File: src/rtl/mem_dma_if.sv
// mem_dma_if: command and data-memory port bundle between mem_dma and its environment
interface mem_dma_if #(
   parameter int WIDTH        = 16,
   parameter int D_ADDR_WIDTH = 8
);
   logic                    start;
   logic                    mode;
   logic [D_ADDR_WIDTH-1:0] src;
   logic [D_ADDR_WIDTH-1:0] dst;
   logic [D_ADDR_WIDTH-1:0] len;
   logic [WIDTH-1:0]        fill_val;
   logic                    busy;
   logic                    done;
   logic                    mem_write;
   logic [D_ADDR_WIDTH-1:0] mem_addr;
   logic [WIDTH-1:0]        mem_wdata;
   logic [WIDTH-1:0]        mem_rdata;
   modport master (
      input  start, mode, src, dst, len, fill_val, mem_rdata,
      output busy, done, mem_write, mem_addr, mem_wdata
   );
   modport slave (
      output start, mode, src, dst, len, fill_val, mem_rdata,
      input  busy, done, mem_write, mem_addr, mem_wdata
   );
endinterface

File: src/rtl/mem_dma.sv
// mem_dma: single-channel block copy / block fill DMA on a combinational-read, sync-write memory
module mem_dma #(
   parameter int WIDTH        = 16,
   parameter int D_ADDR_WIDTH = 8
) (
   input  logic      clk,
   input  logic      rst_n,
   mem_dma_if.master bus
);
   typedef enum logic [1:0] {IDLE, READ, WRITE, DONE} state_t;
   state_t                  r_state, w_next;
   logic [D_ADDR_WIDTH-1:0] r_sptr, r_dptr, r_cnt;
   logic                    r_mode;
   logic [WIDTH-1:0]        r_fill, r_buf;
   logic                    w_busy, w_done, w_write;
   logic [D_ADDR_WIDTH-1:0] w_addr;
   logic [WIDTH-1:0]        w_wdata;
   // state register; async reset returns to IDLE so a pending write is dropped at once
   always_ff @(posedge clk or negedge rst_n) begin
      if (!rst_n) r_state <= IDLE;
      else        r_state <= w_next;
   end
   // command latch on accepted start, then pointer/counter/buffer advance per word
   always_ff @(posedge clk or negedge rst_n) begin
      if (!rst_n) begin
         r_sptr <= '0;
         r_dptr <= '0;
         r_cnt  <= '0;
         r_mode <= 1'b0;
         r_fill <= '0;
         r_buf  <= '0;
      end else begin
         case (r_state)
            IDLE: if (bus.start) begin
               r_sptr <= bus.src;
               r_dptr <= bus.dst;
               r_cnt  <= bus.len;
               r_mode <= bus.mode;
               r_fill <= bus.fill_val;
            end
            READ: begin
               r_buf  <= bus.mem_rdata;
               r_sptr <= r_sptr + 1'b1;
            end
            WRITE: begin
               r_dptr <= r_dptr + 1'b1;
               r_cnt  <= r_cnt - 1'b1;
            end
            default: ;
         endcase
      end
   end
   // next state and memory/status outputs, decoded from registered state only
   always_comb begin
      w_next = r_state;
      case (r_state)
         IDLE:    if (bus.start) w_next = (bus.len == '0) ? DONE : (bus.mode ? WRITE : READ);
         READ:    w_next = WRITE;
         WRITE:   w_next = (r_cnt == D_ADDR_WIDTH'(1)) ? DONE : (r_mode ? WRITE : READ);
         default: w_next = IDLE;
      endcase
      w_busy  = (r_state == READ) || (r_state == WRITE);
      w_done  = (r_state == DONE);
      w_write = (r_state == WRITE);
      w_addr  = (r_state == READ) ? r_sptr : (r_state == WRITE) ? r_dptr : '0;
      w_wdata = (r_state == WRITE) ? (r_mode ? r_fill : r_buf) : '0;
   end
   assign bus.busy      = w_busy;
   assign bus.done      = w_done;
   assign bus.mem_write = w_write;
   assign bus.mem_addr  = w_addr;
   assign bus.mem_wdata = w_wdata;
endmodule

File: src/flat_wrapper.sv
// flat-port wrapper written by rule: the top's interface ports become plain ports
module mem_dma_flat 
#(
   parameter int WIDTH        = 16,
   parameter int D_ADDR_WIDTH = 8
)
  (clk, rst_n, bus_start, bus_mode, bus_src, bus_dst, bus_len, bus_fill_val, bus_mem_rdata, bus_busy, bus_done, bus_mem_write, bus_mem_addr, bus_mem_wdata);
  mem_dma_if #(.WIDTH(WIDTH), .D_ADDR_WIDTH(D_ADDR_WIDTH)) bus_i ();
  input  logic clk;
  input  logic rst_n;
  input wire logic [$bits(bus_i.start)-1:0] bus_start;
  input wire logic [$bits(bus_i.mode)-1:0] bus_mode;
  input wire logic [$bits(bus_i.src)-1:0] bus_src;
  input wire logic [$bits(bus_i.dst)-1:0] bus_dst;
  input wire logic [$bits(bus_i.len)-1:0] bus_len;
  input wire logic [$bits(bus_i.fill_val)-1:0] bus_fill_val;
  input wire logic [$bits(bus_i.mem_rdata)-1:0] bus_mem_rdata;
  output wire logic [$bits(bus_i.busy)-1:0] bus_busy;
  output wire logic [$bits(bus_i.done)-1:0] bus_done;
  output wire logic [$bits(bus_i.mem_write)-1:0] bus_mem_write;
  output wire logic [$bits(bus_i.mem_addr)-1:0] bus_mem_addr;
  output wire logic [$bits(bus_i.mem_wdata)-1:0] bus_mem_wdata;
  assign bus_i.start = bus_start;
  assign bus_i.mode = bus_mode;
  assign bus_i.src = bus_src;
  assign bus_i.dst = bus_dst;
  assign bus_i.len = bus_len;
  assign bus_i.fill_val = bus_fill_val;
  assign bus_i.mem_rdata = bus_mem_rdata;
  assign bus_busy = bus_i.busy;
  assign bus_done = bus_i.done;
  assign bus_mem_write = bus_i.mem_write;
  assign bus_mem_addr = bus_i.mem_addr;
  assign bus_mem_wdata = bus_i.mem_wdata;
  mem_dma #(.WIDTH(WIDTH), .D_ADDR_WIDTH(D_ADDR_WIDTH)) u_core (.clk(clk), .rst_n(rst_n), .bus(bus_i));
endmodule
File: config.mk
export PLATFORM = ihp-sg13g2
export DESIGN_NAME = mem_dma_flat
export DESIGN_NICKNAME = d
export VERILOG_FILES = /design/src/rtl/mem_dma_if.sv /design/src/rtl/mem_dma.sv /design/src/flat_wrapper.sv
export SDC_FILE = /design/constraint.sdc
export NUM_CORES = 1
export LEC_CHECK = 0
export ABC_AREA = 0
export CAP_MARGIN = 20
export CORE_ASPECT_RATIO = 1.75
export CORE_MARGIN = 18
export CORE_UTILIZATION = 45
export DETAILED_ROUTE_END_ITERATION = 6
export DONT_BUFFER_PORTS = 1
export HOLD_SLACK_MARGIN = 0.02
export PLACE_DENSITY_LB_ADDON = 0.3
export REMOVE_ABC_BUFFERS = 1
export SLEW_MARGIN = 10
export SYNTH_ARGS = -nofsm -noshare
export SYNTH_HDL_FRONTEND = slang
export SYNTH_SLANG_ARGS = --single-unit
export TNS_END_PERCENT = 30
File: constraint.sdc
create_clock -name clk -period 1.05 [get_ports clk]
set_clock_uncertainty 0.2 [all_clocks]
set_input_delay 0.1575 -clock clk [delete_from_list [all_inputs] [get_ports clk]]
set_output_delay 0.1575 -clock clk [all_outputs]
set_load 0.01 [all_outputs]
==> results of run 1 <==
[final cells by class]
cell class	count	area [um2]	share of cell area [%]
flip-flops and latches	59	2900	34.1
inverters	21	134	1.58
clock buffers	17	749	8.81
multi-input cells	243	2660	31.3
repair buffers	148	2040	24.0
clock inverters	5	27.2	0.320
[timing repair]
item	4_1_cts	5_1_grt
setup buffers	10	2
setup endpoints to repair	84	84
gates resized for setup	61	13
endpoints found under the hold margin	118	71
gates cloned	0	0
pin swaps	16	1
[routing by layer]
layer   up-vias  share of wire [%]
Metal2     1468                 59
Metal3      106                 37
Metal5        -                  0
Metal1     1568                  -
Metal4        0                4.0
[registers in the layout (all words and copies together), names as in the netlist]
register and flops:
u_core.r_state 2, u_core.r_mode 1, u_core.r_buf 16, u_core.r_sptr 8, u_core.r_dptr 8, u_core.r_fill 16, u_core.r_cnt 8
[worst register-to-register path, delay by kind of cell (launching register included)]
family          cells  stage delay (ns)
buf+inv             4             0.38
compound gates      1             0.15
simple gates        2             0.14
flops               1             0.19
[synthesized netlist by cell type (all sizes together)]
master	number
a21o	2
a21oi	36
a221oi	4
a22oi	21
and4	3
buf	22
dfrbpq	59
inv	21
mux2	33
nand2	42
nand2b	3
nand3	13
nand3b	1
nand4	6
nor2	26
nor2b	5
nor3	4
nor4	6
o21ai	26
or2	6
or3	4
or4	1
xor2	1
[cells by family (layout without fill, tap and decap cells)]
group	Yosys count	after routing	share of synthesized area (%)
DFF	59	59	49.9
AOI/OAI and AO/OA	89	89	15.1
buffers and inverters	43	191	6.33
muxes	33	33	10.3
and+or+nand+nor	120	120	18.1
xor gates and xnor gates	1	1	0.251
[worst paths after layout]
check	endpoint	slack (ns)
hold reg to reg	u_core.r_fill[8]	0.12
setup / recovery	bus_busy	-0.24
setup reg to reg	u_core.r_sptr[5]	-0.16
max in group asynchronous	u_core.r_dptr[6]	0.82
hold / removal	u_core.r_buf[1]	-0.23
min in group clk	u_core.r_cnt[2]	-0.17
[stage by stage]
step	setup slack [ns]	area [um2]	util, %	TNS, ns
floorplan	-0.978	5540	-	-45.81
global placement	-0.0839	6300	50.0	-1.34
detailed placement	-0.117	6300	50.0	-2.76
CTS	-0.249	8400	66.7	-8.57
global route	-0.291	8500	67.5	-12.95
finish	-0.237	8500	67.5	-9.02
[power groups by stage]
stage	sequential, mW	clock, mW	combinational (mW)
floorplan	5.08	0	1.95
global placement	4.96	0	3.56
detailed placement	4.99	0	3.62
CTS	4.98	3.17	4.41
global route	5.07	3.27	5.01
finish	4.99	3.16	4.60
[placed cells by master (no fill, tap or decap), types with 6 or more instances in the layout]
cell type      netlist  routed
nand2_1             42      41
buf_4                4      10
inv_1               21      17
or2_1                6       6
mux2_1              33      33
buf_8                3      18
a22oi_1             21      21
dlygate4sd3_1        0      56
inv_2                0       8
buf_2                8      16
nand3_1             13      13
dfrbpq_1            59      56
a21oi_2              0      18
nor2_1              25      23
a21oi_1             36      18
buf_1                7      47
buf_16               0      18
o21ai_1             26      26
nand4_1              6       6
==> metrics.txt, run 1 <==
IO buf count 0; max-fanout violation count 1; clock buffer count from CTS 17; R2R depth 7; final period utilization 123%; Worst Tran Pin Value 0.239 ns; Top cell by count, worst path buf_8; Gate power share 36.1%; Pint approximately 9 mW; Metal4 routed WL between 600 and 700 um; layout cell share with drive strength beyond 1 between 20% and 30%; crit path max fanout 4; Critical Path Start u_core.r_state[0]; CP bufs+invs 3; CP endpoint kind output pin; Crit path depth 5; boundary pin count between 80 and 90; Reg power frac about two fifths; Congestion Overflow GR 0; Critical Path RT between 0.6 and 0.7 ns; die area between 0.02 and 0.025 mm2; DPL Wire Length slightly above 10 mm; final setup fails just under 80; # clock sinks just under 60; antenna violations before repair 0; overall power 12.8 mW; Die W roughly 120 um; WL/cell 30.6 um; Slowest-stage cell, CP dfrbpq_2; max_slew headroom about nine tenths; fin nets 550; worst-path cell chain nand2b_2 -> inv_4 -> buf_8 -> buf_8 -> or2_1; share of the synthesized area in the top cell type 49.9%; CP top delay family simple AND/OR/NAND/NOR gates; Tap Count 0; CORE AREA approximately 0.013 mm2; global-route wire length before repair roughly 23 mm; largest net degree at the start of global routing 60; Syn Area/Cell 16.8 um2; CTS HTree Levels 4; Placed Cells incl. Taps between 400 and 500; fillers between 500 and 600; Pwr Density 1500 mW/mm2; Metal2 usage about a quarter; router iterations before antenna repair 4; Metal3 Resource Use GR between 10% and 20%; min Tclk post-route roughly 1.3 ns; Yosys reg bits 59; Yosys cell types 29; Critical Path AT 0.93 ns; Clock Power Share 24.8%; Pleak around 340 nW; Starting DRT DRC Count 249; CTS tree built; final hold viol count 72; switching pwr between 3 and 4 mW; # rows 39; sequential share of the synthesized area 49.9%; Final Max Tran Viols 0; clock latency on the worst-skew pair 0.29 ns; max-cap check violation count 0; failing checks negative hold slack, max-fanout violations, negative setup slack; CP startpoint kind flip-flop; clk root buf buf_8; synthesis-to-finish area growth 46.8%; synth top area cells dfrbpq_1, mux2_1, a21oi_1; outcome finished, violations left; wirelength, routed 15.1 mm; slowest stage delay, CP 0.19 ns; clock slew at reported path FFs ~0.030 ns; vias per cell 6.37; hold crit path type in2async; worst setup path category reg2out; GRT Total Usage 9.34%; grt Metal4 use 0.264%; worst reg2reg path startpoint u_core.r_state[0]; Metal3 WL post-DR around 5.7 mm; RD Place Congestion roughly 0.50; RSZ-0062 raised after global routing yes; Metal2 WL around 8.9 mm; switch share between 20 and 30%; YS warnings 1; n_diodes 0; maximum vdd drop 18,900 uV; Setup WS post-layout -0.237 ns; antenna-violating nets left 0; Final Hold Slack -0.230 ns; CTS max path bufs 2; hold buffer count at CTS between 50 and 60; fin cells around 490; DR DRC count 0; Initial Util between 40% and 50%; biggest area consumer among synthesized cells dfrbpq_1; Die H 186 um; cells after synthesis around 350; busiest layer in global routing Metal2; vias in the first global route around 3,200; Max Freq roughly 0.78 GHz; Vias 3,142; Mapped Area ~0.0058 mm2
No activity file was read; power rests on OpenSTA's default activity.
==> run 2: changes to the inputs <==
--- a/config.mk
+++ b/config.mk
@@ -5,7 +5,7 @@
 export SDC_FILE = /design/constraint.sdc
 export NUM_CORES = 1
 export LEC_CHECK = 0
-export ABC_AREA = 0
+export ABC_AREA = 1
 export CAP_MARGIN = 20
 export CORE_ASPECT_RATIO = 1.75
 export CORE_MARGIN = 18
@@ -13,7 +13,7 @@
 export DETAILED_ROUTE_END_ITERATION = 6
 export DONT_BUFFER_PORTS = 1
 export HOLD_SLACK_MARGIN = 0.02
-export PLACE_DENSITY_LB_ADDON = 0.3
+export PLACE_DENSITY = 0.64
 export REMOVE_ABC_BUFFERS = 1
 export SLEW_MARGIN = 10
 export SYNTH_ARGS = -nofsm -noshare
==> run 2 against run 1 <==
The flow still finishes with violations (negative hold slack, max-fanout violations, negative setup slack). Sequential power is essentially flat. Critical path type unchanged. Fmax shrank 8.5%. Largest power group is now combinational cells. Combinational power grew 14%. Synthesized area grew 0.56%. Non-clock buffer count grew 19. Final area grew 8.0%. Register-to-register slack lost 0.11 ns.
==> metrics.txt, run 2 <==
CP top delay family buffers and inverters; CP bufs+invs 4 (+1); post-route cell area 0.00919 mm2 (+8.0%); vias in the first global route 3,203 (+0.66%); DP Area 0.00639 mm2 (+1.3%); clock slew at reported path FFs 0.03 ns (about the same); # rows 39 (unchanged); clock latency on the worst-skew pair 0.29 ns (about the same); largest net degree at the start of global routing 60 (unchanged); Largest regs u_core.r_buf x16, u_core.r_fill x16; die area 0.0228 mm2 (+0.43%); RD Place Congestion 0.503 (about the same); failing checks negative hold slack, max-fanout violations, negative setup slack; synth top area cells dfrbpq_1, o21ai_1, a21oi_1; biggest area consumer among synthesized cells dfrbpq_1; DPL Wire Length 9.74 mm (-5.7%); Final Hold Slack -0.231 ns (-0.000797 ns); Congestion Overflow GR 0 (unchanged); Yosys reg bits 59 (unchanged); antenna-violating nets left 0 (unchanged); RSZ-0062 raised after global routing yes; CTS max path bufs 2 (unchanged); Critical Path AT 1.05 ns (+0.12 ns); max_slew headroom 91.6% (+1.1 points); total negative slack -18.37 ns (-9.35 ns); Starting DRT DRC Count 223 (-10%); Top cell by count, worst path buf_8; global-route wire length before repair 21.7 mm (-5.1%); Pwr Density 1450 mW/mm2 (-3.0%); Pleak 323 nW (-4.9%); Final Max Tran Viols 0 (unchanged); boundary pin count 87 (unchanged); crit path max fanout 5 (+1); Critical Path RT 0.69 ns (about the same); sequential share of the synthesized area 49.6% (-0.29 points); WL/cell 26.7 um (-13%); CTS tree built; final setup fails 86 (+12%); clk root buf buf_8; CORE AREA 0.0126 mm2 (unchanged); slowest stage delay, CP 0.20 ns (about the same); share of the synthesized area in the top cell type 49.6% (-0.29 points); overall power 13.4 mW (+4.8%); vias per cell 5.89 (-7.6%); Post-synth top cells dfrbpq_1, o21ai_1, inv_1; Slowest-stage cell, CP dfrbpq_2; Vias 3,262 (+3.8%); max-cap check violation count 0 (unchanged); max-fanout violation count 1 (unchanged); synthesis-to-finish area growth 57.7%; Syn Area/Cell 15.3 um2 (-8.9%); wirelength, routed 14.8 mm (-2.0%); n_diodes 0 (unchanged); Yosys cell types 30 (+3.4%); router iterations before antenna repair 4 (unchanged); worst setup path category reg2out; worst-path cell chain inv_4 -> nand2_2 -> buf_8 -> buf_8 -> o21ai_1 -> buf_2; YS warnings 1 (unchanged); Setup WS post-layout -0.356 ns (-0.120 ns); Tap Count 0 (unchanged); most frequent cells in the layout o21ai_1, dlygate4sd3_1, dfrbpq_1; CP endpoint kind output pin; Worst Tran Pin Value 0.211 ns (-0.0281 ns); commonest non-fill, non-tap cell in the layout o21ai_1; final hold viol count 59 (-18%); GRT Total Usage 8.78% (-0.56 points); CTS HTree Levels 4 (unchanged); clock buffer count from CTS 17 (unchanged); min Tclk post-route 1.41 ns (+0.120 ns); DR DRC count 0 (unchanged); Die W 122 um (+0.20%); IO buf count 0 (unchanged); Mapped Area 0.00582 mm2 (+0.56%); fillers 513 (-12%); fin nets 611 (+11%); hold buffer count at CTS 58 (+3.6%); CP startpoint kind flip-flop; Setup Slack @ Placement -0.178 ns (-0.0603 ns); cells after synthesis 381 (+10%); final period utilization 134% (+11 points); # clock sinks 59 (unchanged); antenna violations before repair 0 (unchanged); hold crit path type in2async; Initial Util 46.2% (+0.26 points); Die H 187 um (+0.23%); layout cell share with drive strength beyond 1 25.6% (+5.3 points); Main synth FF type dfrbpq_1; Max Freq 0.711 GHz (-8.5%); maximum vdd drop 23,500 uV (+25%); outcome finished, violations left
-- run 2: cell types whose count changed after synthesis, sizes merged, moves of 6 or more --
cell    previous run  this run
a22oi             21         5
buf               22        16
inv               21        49
mux2              33        16
nand2b             3        10
nor2              26        42
o21ai             26        59
-- run 2: power breakdown --
group / switching [mW] / internal (mW)
sequential: 0.396 / 4.58
clock: 0.847 / 2.29
combinational: 2.48 / 2.78
total: 3.72 / 9.64
-- run 2: timing repair --
action	CTS	global route
setup buffers	15	18
resized for setup	66	56
hold endpoints to repair	118	59
pin swaps	7	11
endpoints found under the setup margin	86	86
-- run 2: cells by family after synthesis --
kind of cell              count (synthesis)  synth area share [%]
and+or+nand+nor                         136                  19.6
muxes                                    16                  4.98
AOI/OAI and AO/OA                       104                  16.4
buffers and inverters                    65                  9.13
xor gates and xnor gates                  1                 0.249
DFF                                      59                  49.6
-- run 2: worst paths after layout --
kind,slack [ns],cells after the start,from,endpoint
max in group asynchronous,0.81,0,rst_n,u_core.r_dptr[2]
hold reg to reg,0.10,2,u_core.r_dptr[7],u_core.r_dptr[7]
setup reg to reg,-0.27,11,u_core.r_state[0],u_core.r_cnt[7]
setup / recovery,-0.36,6,u_core.r_state[0],bus_mem_addr[2]
min in group clk,0.10,2,u_core.r_dptr[7],u_core.r_dptr[7]
hold / removal,-0.23,0,rst_n,u_core.r_cnt[4]
-- run 2: metal layers --
metal / wire, um / up-vias / global-route usage, %
Metal5: 0 / - / 0
Metal4: 502 / 0 / 0
Metal3: 5420 / 70 / 12.0
Metal2: 8880 / 1521 / 24.5
Metal1: - / 1671 / -
-- run 2: area by class of cell --
cell class	count	area, um2	share of cell area [%]
sequential	59	2890	31.5
multi-input combinational	257	2610	28.4
clock inverter	5	27.2	0.296
clock buffer	17	749	8.16
timing repair buffer	167	2590	28.1
inverter	49	319	3.48
-- run 2: metrics by stage --
| step | instances | utilization [%] |
|---|---|---|
| after floorplan | 365 | - |
| after global placement | 443 | 50.7 |
| after detailed placement | 443 | 50.7 |
| after CTS | 538 | 68.5 |
| after global routing | 554 | 72.9 |
| final | 554 | 72.9 |
==> run 3: changes to the inputs <==
--- a/config.mk
+++ b/config.mk
@@ -15,6 +15,7 @@
 export HOLD_SLACK_MARGIN = 0.02
 export PLACE_DENSITY = 0.64
 export REMOVE_ABC_BUFFERS = 1
+export SKIP_CTS_REPAIR_TIMING = 1
 export SLEW_MARGIN = 10
 export SYNTH_ARGS = -nofsm -noshare
 export SYNTH_HDL_FRONTEND = slang
==> run 3 against run 2 <==
Sequential share of layout area is 2.5 points higher. Critical endpoint is now u_core.r_cnt[3]. Power is 7.1% lower. First-iteration DRC count stayed put. Register-to-register slack worse by 0.08 ns. Routed wire length is 4.1% lower. Clock power hardly changed. The run still ends with negative hold slack, max-fanout violations, negative setup slack unresolved. Via count is 1.4% lower.
==> metrics.txt, run 3 (synthesis results as in run 2) <==
outcome finished, violations left; failing checks negative hold slack, max-fanout violations, negative setup slack; n_diodes 0 (unchanged); worst setup path category reg2reg; antenna violations before repair 0 (unchanged); max_slew headroom 91.3% (-0.27 points); GRT Total Usage 7.75% (-1.0 points); vias in the first global route 2,763 (-14%); commonest non-fill, non-tap cell in the layout o21ai_1; Worst Tran Pin Value 0.218 ns (+0.00689 ns); fin cells 539 (-2.7%); CP endpoint kind flip-flop; Placed Cells incl. Taps 443 (unchanged); Max Freq 0.716 GHz (+0.66%); overall power 12.4 mW (-7.1%); IO buf count 0 (unchanged); min Tclk post-route 1.40 ns (-0.00927 ns); clock slew at reported path FFs 0.03 ns (about the same); Largest regs u_core.r_buf x16, u_core.r_fill x16; final setup fails 86 (unchanged); clock latency on the worst-skew pair 0.29 ns (about the same); Setup Slack @ Placement -0.178 ns (unchanged); max-fanout violation count 1 (unchanged); Tap Count 0 (unchanged); fin nets 596 (-2.5%); Congestion Overflow GR 0 (unchanged); antenna-violating nets left 0 (unchanged); maximum vdd drop 23,200 uV (-1.6%); crit path max fanout 5 (unchanged); worst reg2reg path startpoint u_core.r_state[0]; Pleak 345 nW (+6.7%); Critical Path AT 1.36 ns (+0.31 ns); DPL Wire Length 9.74 mm (unchanged); hold crit path type in2async; DP Area 0.00639 mm2 (unchanged); Initial Util 46.2% (unchanged); CTS max path bufs 2 (unchanged); synthesis-to-finish area growth 46.2%; wirelength, routed 14.2 mm (-4.1%); CTS HTree Levels 4 (unchanged); Starting DRT DRC Count 223 (unchanged); total negative slack -16.26 ns (+2.11 ns); clock buffer count from CTS 17 (unchanged); CORE AREA 0.0126 mm2 (unchanged); final hold viol count 59 (unchanged); # rows 39 (unchanged); # clock sinks 59 (unchanged); CP startpoint kind flip-flop; Setup WS post-layout -0.347 ns (+0.00927 ns); largest net degree at the start of global routing 60 (unchanged); Critical Path RT 1.01 ns (+0.32 ns); Die W 122 um (unchanged); vias per cell 5.97 (+1.3%); Final Hold Slack -0.231 ns (-0.0000550 ns); Pwr Density 1460 mW/mm2 (+0.24%); clk root buf buf_8; RD Place Congestion 0.503 (unchanged); WL/cell 26.3 um (-1.4%); layout cell share with drive strength beyond 1 19.5% (-6.2 points); Vias 3,216 (-1.4%); Final Util 67.6% (-5.3 points); global-route wire length before repair 18.9 mm (-13%); CTS tree built; router iterations before antenna repair 4 (unchanged); boundary pin count 87 (unchanged); most frequent cells in the layout o21ai_1, dlygate4sd3_1, dfrbpq_1; RSZ-0062 raised after global routing yes; die area 0.0228 mm2 (unchanged); Final Max Tran Viols 0 (unchanged); Critical Path Start u_core.r_state[0]; DR DRC count 0 (unchanged); Die H 187 um (unchanged); final period utilization 133% (-0.88 points); max-cap check violation count 0 (unchanged); post-route cell area 0.00851 mm2 (-7.3%)
## run 3: cell count changes in the layout (fill, tap and decap cells not counted), sizes merged
cell and delta:
buf -15
## run 3: layer usage
| layer | vias up | global-route usage [%] | routed length (um) |
|---|---|---|---|
| Metal5 | - | 0 | 0 |
| Metal4 | 0 | 0 | 342 |
| Metal1 | 1637 | - | - |
| Metal2 | 1492 | 21.0 | 8650 |
| Metal3 | 87 | 11.0 | 5210 |
## run 3: final timing paths
path | end | slack, ns | cells past startpoint
min in group clk | u_core.r_sptr[4] | 0.02 | 5
max in group asynchronous | u_core.r_sptr[4] | 0.83 | 0
worst max-delay path | u_core.r_cnt[3] | -0.35 | 10
worst max register to register | u_core.r_cnt[3] | -0.35 | 10
worst min register to register | u_core.r_dptr[7] | 0.10 | 2
worst min-delay path | u_core.r_cnt[2] | -0.23 | 0
## run 3: report_power, final
group / switching (mW) / total, mW / internal [mW]
sequential: 0.386 / 4.96 / 4.58
clock: 0.847 / 3.14 / 2.29
combinational: 2.26 / 4.31 / 2.06
## run 3: final cells by class
| cell class | instances | area, um2 |
|---|---|---|
| clock buffer | 17 | 749 |
| clock inverter | 5 | 27.2 |
| fill | 559 | 4080 |
| inverter | 49 | 290 |
| multi-input combinational | 257 | 2530 |
| sequential | 59 | 2890 |
| timing repair buffer | 152 | 2020 |
## run 3: critical path: stages, from the launching register on
cell and delay [ns]:
dfrbpq_2 0.20, inv_4 0.04, nand2_2 0.10, buf_1 0.10, buf_1 0.06, buf_1 0.06, buf_4 0.09, a21oi_1 0.11
nand3_1 0.14, o21ai_1 0.09, a21oi_1 0.08
